$ cat config.mk
export PLATFORM = asap7
export DESIGN_NAME = prim_gate_en_ctrl_flat
export DESIGN_NICKNAME = d
export VERILOG_FILES = /design/src/rtl/prim_gate_en_ctrl_pkg.sv /design/src/rtl/prim_gate_en_ctrl_if.sv /design/src/rtl/prim_gate_en_ctrl.sv /design/src/flat_wrapper.sv
export SDC_FILE = /design/constraint.sdc
export NUM_CORES = 1
export LEC_CHECK = 0
export BUFFER_PORTS_ARGS = -buffer_cell BUFx4_ASAP7_75t_R
export CORE_MARGIN = 1.5
export CORE_UTILIZATION = 23
export CORNER = WC
export CTS_CLUSTER_DIAMETER = 5
export CTS_CLUSTER_SIZE = 12
export DETAILED_ROUTE_END_ITERATION = 12
export PLACE_DENSITY = 0.52
export SYNTH_ARGS = -nofsm -noshare
export SYNTH_HDL_FRONTEND = slang
export SYNTH_SLANG_ARGS = --single-unit
$ cat constraint.sdc
# times in ps, capacitances in fF
create_clock -name clk_i -period 700 [get_ports clk_i]
set_input_delay 105 -clock clk_i [delete_from_list [all_inputs] [get_ports clk_i]]
set_output_delay 105 -clock clk_i [all_outputs]
set_load 10 [all_outputs]
$ cat src/rtl/prim_gate_en_ctrl_pkg.sv
// Shared types and helpers for the gate-enable controller.
//   gate_state_e : controller FSM state, explicit 2-bit encodings
//   cnt_width()  : width of the settle/idle counter for a given pair of cycle counts
package prim_gate_pkg;

  typedef enum logic [1:0] {
    StDisabled = 2'b00,
    StEnSettle = 2'b01,
    StEnabled  = 2'b10,
    StDisWait  = 2'b11
  } gate_state_e;

  // Counter must hold values up to max(a, b); one extra code keeps $clog2 >= 1.
  function automatic int cnt_width(int a, int b);
    int m;
    m = (a > b) ? a : b;
    return $clog2(m + 1);
  endfunction

endpackage

$ cat src/rtl/prim_gate_en_ctrl_if.sv
// Request/status bundle between a requester and prim_gate_en_ctrl.
//   req, en_req   : request valid and requested state (1 = enable, 0 = disable)
//   ready         : request accepted when req & ready
//   idle          : downstream datapath quiescent
//   mask          : Width-bit AND-gate operand, all-ones or all-zeros
//   en_status     : current gate state
//   ack           : one-cycle completion pulse
//   busy          : controller is mid-transition
interface prim_gate_en_ctrl_if #(
  parameter int unsigned Width = 1
) ();

  logic             req;
  logic             en_req;
  logic             ready;
  logic             idle;
  logic [Width-1:0] mask;
  logic             en_status;
  logic             ack;
  logic             busy;

  // Requester side.
  modport master (
    output req,
    output en_req,
    output idle,
    input  ready,
    input  mask,
    input  en_status,
    input  ack,
    input  busy
  );

  // Controller side.
  modport slave (
    input  req,
    input  en_req,
    input  idle,
    output ready,
    output mask,
    output en_status,
    output ack,
    output busy
  );

endinterface

$ cat src/rtl/prim_gate_en_ctrl.sv
// Gate-enable controller: produces the mask operand for a 2-input AND gating primitive.
// Enable requests raise the mask SettleCycles after acceptance; disable requests drop it
// once the datapath has been idle for IdleCycles consecutive cycles. Each accepted request
// completes with a one-cycle ack pulse.
// Ports:
//   clk_i   : clock
//   rst_ni  : synchronous active-low reset
//   gate_if : slave side of prim_gate_en_ctrl_if (req/en_req/ready/idle/mask/en_status/ack/busy)
module prim_gate_en_ctrl
  import prim_gate_pkg::*;
#(
  parameter int unsigned Width        = 1,
  parameter int unsigned SettleCycles = 2,
  parameter int unsigned IdleCycles   = 4
) (
  input  logic                clk_i,
  input  logic                rst_ni,
  prim_gate_en_ctrl_if.slave  gate_if
);

  localparam int CntW = cnt_width(int'(SettleCycles), int'(IdleCycles));

  localparam logic [CntW-1:0] SettleLast = CntW'(SettleCycles - 1);
  localparam logic [CntW-1:0] IdleLast   = CntW'(IdleCycles - 1);

  gate_state_e     r_state;
  gate_state_e     w_state_next;
  logic [CntW-1:0] r_cnt;
  logic [CntW-1:0] w_cnt_next;
  logic            r_en;
  logic            w_en_next;
  logic            r_ack;
  logic            w_ack_next;
  logic            w_ready;
  logic            w_busy;
  logic            w_accept;

  assign w_ready  = (r_state == StDisabled) || (r_state == StEnabled);
  assign w_busy   = (r_state == StEnSettle) || (r_state == StDisWait);
  assign w_accept = gate_if.req && w_ready;

  always_comb begin
    w_state_next = r_state;
    w_cnt_next   = r_cnt;
    w_en_next    = r_en;
    w_ack_next   = 1'b0;

    unique case (r_state)
      StDisabled: begin
        if (w_accept) begin
          if (gate_if.en_req) begin
            w_state_next = StEnSettle;
            w_cnt_next   = '0;
          end else begin
            // Already disabled: complete immediately.
            w_ack_next = 1'b1;
          end
        end
      end

      StEnSettle: begin
        if (r_cnt == SettleLast) begin
          w_state_next = StEnabled;
          w_cnt_next   = '0;
          w_en_next    = 1'b1;
          w_ack_next   = 1'b1;
        end else begin
          w_cnt_next = r_cnt + CntW'(1);
        end
      end

      StEnabled: begin
        if (w_accept) begin
          if (!gate_if.en_req) begin
            w_state_next = StDisWait;
            w_cnt_next   = '0;
          end else begin
            // Already enabled: complete immediately.
            w_ack_next = 1'b1;
          end
        end
      end

      StDisWait: begin
        if (!gate_if.idle) begin
          // Idle run must be consecutive; any busy cycle restarts it.
          w_cnt_next = '0;
        end else if (r_cnt == IdleLast) begin
          w_state_next = StDisabled;
          w_cnt_next   = '0;
          w_en_next    = 1'b0;
          w_ack_next   = 1'b1;
        end else begin
          w_cnt_next = r_cnt + CntW'(1);
        end
      end

      default: begin
        w_state_next = StDisabled;
        w_cnt_next   = '0;
        w_en_next    = 1'b0;
      end
    endcase
  end

  always_ff @(posedge clk_i) begin
    if (!rst_ni) begin
      r_state <= StDisabled;
      r_cnt   <= '0;
      r_en    <= 1'b0;
      r_ack   <= 1'b0;
    end else begin
      r_state <= w_state_next;
      r_cnt   <= w_cnt_next;
      r_en    <= w_en_next;
      r_ack   <= w_ack_next;
    end
  end

  // Mask is a pure fan-out of the r_en flop, so it cannot glitch.
  assign gate_if.mask      = {Width{r_en}};
  assign gate_if.en_status = r_en;
  assign gate_if.ack       = r_ack;
  assign gate_if.ready     = w_ready;
  assign gate_if.busy      = w_busy;

  ack_single_pulse_a: assert property (@(posedge clk_i) disable iff (!rst_ni)
    gate_if.ack |=> !gate_if.ack);

  mask_all_equal_a: assert property (@(posedge clk_i)
    gate_if.mask == {Width{gate_if.mask[0]}});

  ready_not_busy_a: assert property (@(posedge clk_i)
    gate_if.ready == !gate_if.busy);

endmodule

$ cat src/flat_wrapper.sv
// flat-port wrapper written by rule: the top's interface ports become plain ports
module prim_gate_en_ctrl_flat import prim_gate_pkg::*;
#(
  parameter int unsigned Width        = 1,
  parameter int unsigned SettleCycles = 2,
  parameter int unsigned IdleCycles   = 4
)
  (clk_i, rst_ni, gate_if_req, gate_if_en_req, gate_if_idle, gate_if_ready, gate_if_mask, gate_if_en_status, gate_if_ack, gate_if_busy);
  prim_gate_en_ctrl_if #(.Width(Width)) gate_if_i ();
  input  logic clk_i;
  input  logic rst_ni;
  input wire logic [$bits(gate_if_i.req)-1:0] gate_if_req;
  input wire logic [$bits(gate_if_i.en_req)-1:0] gate_if_en_req;
  input wire logic [$bits(gate_if_i.idle)-1:0] gate_if_idle;
  output wire logic [$bits(gate_if_i.ready)-1:0] gate_if_ready;
  output wire logic [$bits(gate_if_i.mask)-1:0] gate_if_mask;
  output wire logic [$bits(gate_if_i.en_status)-1:0] gate_if_en_status;
  output wire logic [$bits(gate_if_i.ack)-1:0] gate_if_ack;
  output wire logic [$bits(gate_if_i.busy)-1:0] gate_if_busy;
  assign gate_if_i.req = gate_if_req;
  assign gate_if_i.en_req = gate_if_en_req;
  assign gate_if_i.idle = gate_if_idle;
  assign gate_if_ready = gate_if_i.ready;
  assign gate_if_mask = gate_if_i.mask;
  assign gate_if_en_status = gate_if_i.en_status;
  assign gate_if_ack = gate_if_i.ack;
  assign gate_if_busy = gate_if_i.busy;
  prim_gate_en_ctrl #(.Width(Width), .SettleCycles(SettleCycles), .IdleCycles(IdleCycles)) u_core (.clk_i(clk_i), .rst_ni(rst_ni), .gate_if(gate_if_i));
endmodule
==> metrics.txt, run 1 <==
outcome finished clean; Mapped Avg Cell Area 0.121 sq um; final worst path period share 49.9%; routed wl M4 2 microns; Yosys warnings 1; Mapped Cells 48; die width 8.03 microns; max-slew violations 0; port bufs 9; layout net count 64; num rows 18; global-route wire length before repair 178 microns; first-pass detailed-route iteration total 3; Clock Tree Buf Depth 2; Synth cell types 20; clock sink count 7; Synthesized Nets 53; Lkg Pwr 101 nW; Post-CTS Setup Bufs 0; initial core utilization 24.1%; dpl ws 383 ps; fillcell total 132; unrepaired setup endpoints after global routing no; Post-DP HPWL 82.3 microns; Max rail drop VDD 0.00123 V; gpl congestion 0.471; routed wire length 103 microns; Power, Total 0.0000245 W; Via density 4.39; Worst-Margin Slew 104 ps; Crit Path Max Fanout 4; Worst Skew 4.34 ps; fraction of layout cells with a size suffix above 1 43.1%; vias in the first global route 435; Final Hold Viols 0; n_diodes 0; post-layout util 32.4%; critical path type register to primary output; TritonCTS clock tree built; clock transition at the registers of the reported paths 26 ps; hold buffer count at cts 0; largest net degree at the start of global routing 10; worst endpoint required time 595 ps; Hold Path Class primary input to register; Die H 8.03 microns; max cap viols 0; core area 24.1 sq um; Total Routing Usage GR 2.24%; setup TNS 0 ps; CTS root buf BUFx2; synthesis-to-layout area growth 34.6%; final setup fails 0; Ports 10; mean routed wirelength per cell 1.10 microns; Die ar. 64.5 sq um; Max H-tree Level 1; CTS Buf Count 3; final worst slack 350 ps; Pwr Density 3130 nW/um^2; Crit path arrival time 245 ps; CP Capture Type primary output; # DRC 0; sequential share of the synthesized area 35.1%; f_max 2.86 GHz; ANT nets after route 0; wire length on M2 46 microns; Yosys reg bits 7; post_cts resized 0; Initial DRC Count 15; Clk Latency, worst-skew pair 56 ps; vias 413; GR Overflow Total 0; Relative slew margins 67.7%; routed wl M3 45 microns; post-synthesis cell area 5.82 sq um; Final min period 350 ps; startpoint types register
through the flow:
stage / cell area [sq um] / hold slack [ps] / cells
after floorplan: 5.82 / 108 / 48
after global placement: 7.54 / 104 / 90
after detailed placement: 7.54 / 105 / 90
after CTS: 7.83 / 96.3 / 94
after global routing: 7.83 / 96.0 / 94
final: 7.83 / 95.4 / 94
cells in the final DEF (no fill, tap or decap):
master and n:
BUFx4 9, INVx1 8, DFFHQNx1 7, AND3x1 6, AO32x1 4, BUFx2 4, AND2x2 3, OAI21x1 2
AOI21x1 2, OA21x2 2, NAND2x1 2, INVx5 1, INVx2 1, INVx3 1, AND3x4 1, XOR2x1 1
AND2x4 1, OR2x2 1, AO21x1 1, OA22x2 1
power by group:
part           switching, W  internal, W
sequential      0.000000597    0.0000100
combinational    0.00000319   0.00000249
clock            0.00000363   0.00000448
total            0.00000741    0.0000170
cell families (layout without fill, tap and decap cells):
group / after synthesis / after routing / share of synthesized area [%]
buf+inv: 14 / 24 / 14.3
simple gates: 14 / 14 / 24.1
flops: 7 / 7 / 35.1
xor+xnor: 1 / 1 / 3.01
compound gates: 12 / 12 / 23.6
registers in the layout, indices dropped and copies added, names as in the netlist:
register / flops
u_core.r_cnt: 3
u_core.r_state: 2
u_core.gate_if.en_status: 1
u_core.gate_if.ack: 1
area by class of cell:
cell class / instances / area [sq um] / area share [%]
Sequential cell: 7 / 2.04 / 26.1
Inverter: 11 / 0.583 / 7.45
Tap cell: 36 / 1.05 / 13.4
Clock buffer: 4 / 0.292 / 3.72
Timing Repair Buffer: 9 / 0.919 / 11.7
Multi-Input combinational cell: 27 / 2.95 / 37.6
worst paths after layout:
check                                              start                        to  slack (ps)  cells after the start
worst max register to register         u_core.r_state[1]           u_core.r_cnt[1]         398                      4
worst min register to register  u_core.gate_if.en_status  u_core.gate_if.en_status         104                      2
worst max-delay path                   u_core.r_state[0]              gate_if_busy         350                      2
worst min-delay path                              rst_ni         u_core.r_state[0]          95                      2
worst max-delay path, cell delays in order (launching register included):
cell      delay (ps)
DFFHQNx1         108
INVx5             21
BUFx4             58
per-layer routing:
layer	track usage (%)	share of wire, %
M7	0	0
M6	0	0
M5	2.27	8.7
M4	0.744	1.9
M3	3.77	44
M2	4.38	45
Yosys cell counts:
library cell | instances | share of area [%]
OR2x2 | 1 | 1.5
INVx3 | 1 | 1.3
AOI21x1 | 2 | 4.0
AND2x2 | 3 | 4.5
OA22x2 | 1 | 2.5
AND3x4 | 1 | 3.5
BUFx3 | 2 | 3.0
DFFHQNx1 | 7 | 35
AO21x1 | 1 | 1.5
BUFx2 | 1 | 1.3
AND3x1 | 6 | 9.0
AO32x1 | 4 | 8.0
OAI21x1 | 2 | 4.0
INVx1 | 8 | 6.0
NAND2x1 | 2 | 3.0
INVx5 | 1 | 1.8
INVx2 | 1 | 1.0
AND2x4 | 1 | 2.5
XOR2x1 | 1 | 3.0
OA21x2 | 2 | 3.5
Note: power is estimated with default switching activity, not from simulation.
==> inputs of run 2 (changes only) <==
==> constraint.sdc (replaced) <==
# times in ps, capacitances in fF
create_clock -name clk_i -period 340 [get_ports clk_i]
set_input_delay 51 -clock clk_i [delete_from_list [all_inputs] [get_ports clk_i]]
set_output_delay 51 -clock clk_i [all_outputs]
set_load 10 [all_outputs]
==> metrics.txt, run 2 (synthesis results as in run 1) <==
outcome finished clean; CP Capture Type primary output; Pwr Density 6370 nW/um^2 (+100%); # DRC 0 (unchanged); Initial DRC Count 0 (-15); FF-to-FF Start u_core.r_state[1]; WHS Path Cells 2 (unchanged); vias 437 (+5.8%); gpl congestion 0.457 (-3.1%); Final min period 295 ps; Worst-Margin Slew 88.9 ps (-14.6 ps); Die H 8.03 microns (unchanged); largest net degree at the start of global routing 10 (unchanged); final setup fails 0 (unchanged); first-pass detailed-route iteration total 1 (-2); Clock Tree Buf Depth 2 (unchanged); post-layout util 32.8% (+0.36 points); top flop regs u_core.r_cnt (3), u_core.r_state (2); startpoint types register; vias in the first global route 410 (-5.7%); Clk Latency, worst-skew pair 56 ps (about the same); Final Hold Viols 0 (unchanged); path depth of the worst reg2reg path 4 (unchanged); ANT nets after route 0 (unchanged); fraction of layout cells with a size suffix above 1 45.8% (+2.7 points); port bufs 9 (unchanged); initial core utilization 24.1% (unchanged); max-slew violations 0 (unchanged); hold endpoint u_core.r_state[0]; final worst path period share 86.9%; GR Overflow Total 0 (unchanged); critical hold path startpoint rst_ni; die width 8.03 microns (unchanged); Max rail drop VDD 0.00222 V (+81%); TritonCTS clock tree built; clock transition at the registers of the reported paths 25 ps (about the same); CTS Buf Count 3 (unchanged); Post-DP HPWL 87.2 microns (+6.0%); Max H-tree Level 1 (unchanged); CTS root buf BUFx2; Total Routing Usage GR 2.36% (+0.12 points); num rows 18 (unchanged); dpl ws 48.5 ps (-335 ps); post_cts resized 0 (unchanged); hold buffer count at cts 0 (unchanged); worst endpoint required time 289 ps (-306 ps); global-route wire length before repair 180 microns (+1.1%); Largest register FFs 3 (unchanged); most common cell after layout, fill and taps aside BUFx4; Relative slew margins 72.2% (+4.6 points); largest register by flop count u_core.r_cnt; Worst Skew 3.33 ps (-1.02 ps); layout net count 65 (+1.6%); final worst slack 44.7 ps (-306 ps); unrepaired setup endpoints after global routing no; Crit Path Max Fanout 4 (unchanged); Crit path arrival time 244 ps (about the same); max cap viols 0 (unchanged); Ports 10 (unchanged); f_max 3.39 GHz; synthesis-to-layout area growth 36.1%; r2r setup slk 55 ps (-343 ps); RR Endpoint u_core.r_cnt[1]; Lkg Pwr 103 nW (+2.0%); Post-CTS Setup Bufs 0 (unchanged); mean routed wirelength per cell 1.14 microns (+3.8%); commonest non-fill, non-tap cells in the layout BUFx4 (9), INVx1 (8), AND3x1 (6), DFFHQNx1 (6), BUFx2 (5); Hold Path Class primary input to register; n_diodes 0 (unchanged); Via density 4.60 (+4.7%); core area 24.1 sq um (unchanged); Die ar. 64.5 sq um (unchanged); critical path type register to primary output; clock sink count 7 (unchanged); routed wire length 108 microns (+4.9%)
[run 2: cell count changes in the layout (fill, tap and decap cells not counted), sizes merged]
cell,change
BUF,+1
[run 2: area by class of cell]
class	instances	area (sq um)
tap	36	1.05
timing repair buffer	10	0.991
multi-input combinational	27	2.95
sequential	7	2.06
clock buffer	4	0.292
fill	130	16.2
inverter	11	0.583
[run 2: worst max path at each step]
stage,start,endpoint,slack (ps)
detailed placement,u_core.r_state[1],u_core.gate_if.en_status,49
floorplan,u_core.r_state[0],u_core.gate_if.en_status,-5
global route,u_core.r_state[0],gate_if_busy,34
global placement,u_core.r_state[1],u_core.r_cnt[1],50
CTS,u_core.r_state[0],gate_if_busy,44
finish,u_core.r_state[0],gate_if_busy,45
[run 2: power breakdown]
part	total, W	switching, W	internal [W]
registers	0.0000219	0.00000119	0.0000207
clock network	0.0000166	0.00000741	0.00000921
logic	0.0000119	0.00000669	0.00000518
[run 2: routing by layer]
metal	wire length [microns]	vias to the layer above	track usage (%)	part of all wire, %
M7	0	-	0	0
M5	12	0	3.15	11
M2	46	231	4.59	43
M6	0	0	0	0
M4	5	8	0.620	4.6
M1	-	179	-	-
M3	44	19	3.54	41
[run 2: worst max-delay path, cell delays in order (launching register included)]
cell      delay [ps]
DFFHQNx2         113
INVx5             21
BUFx4             54
[run 2: per-stage QoR]
stage | hold slack, ps | power [W] | setup TNS, ps | area (sq um) | cells
floorplan | 54.3 | 0.0000312 | -5.47 | 5.83 | 48
global placement | 105 | 0.0000345 | 0 | 7.63 | 91
detailed placement | 105 | 0.0000346 | 0 | 7.63 | 91
CTS | 41.8 | 0.0000508 | 0 | 7.92 | 95
global route | 39.4 | 0.0000526 | 0 | 7.92 | 95
finish | 41.4 | 0.0000504 | 0 | 7.92 | 95
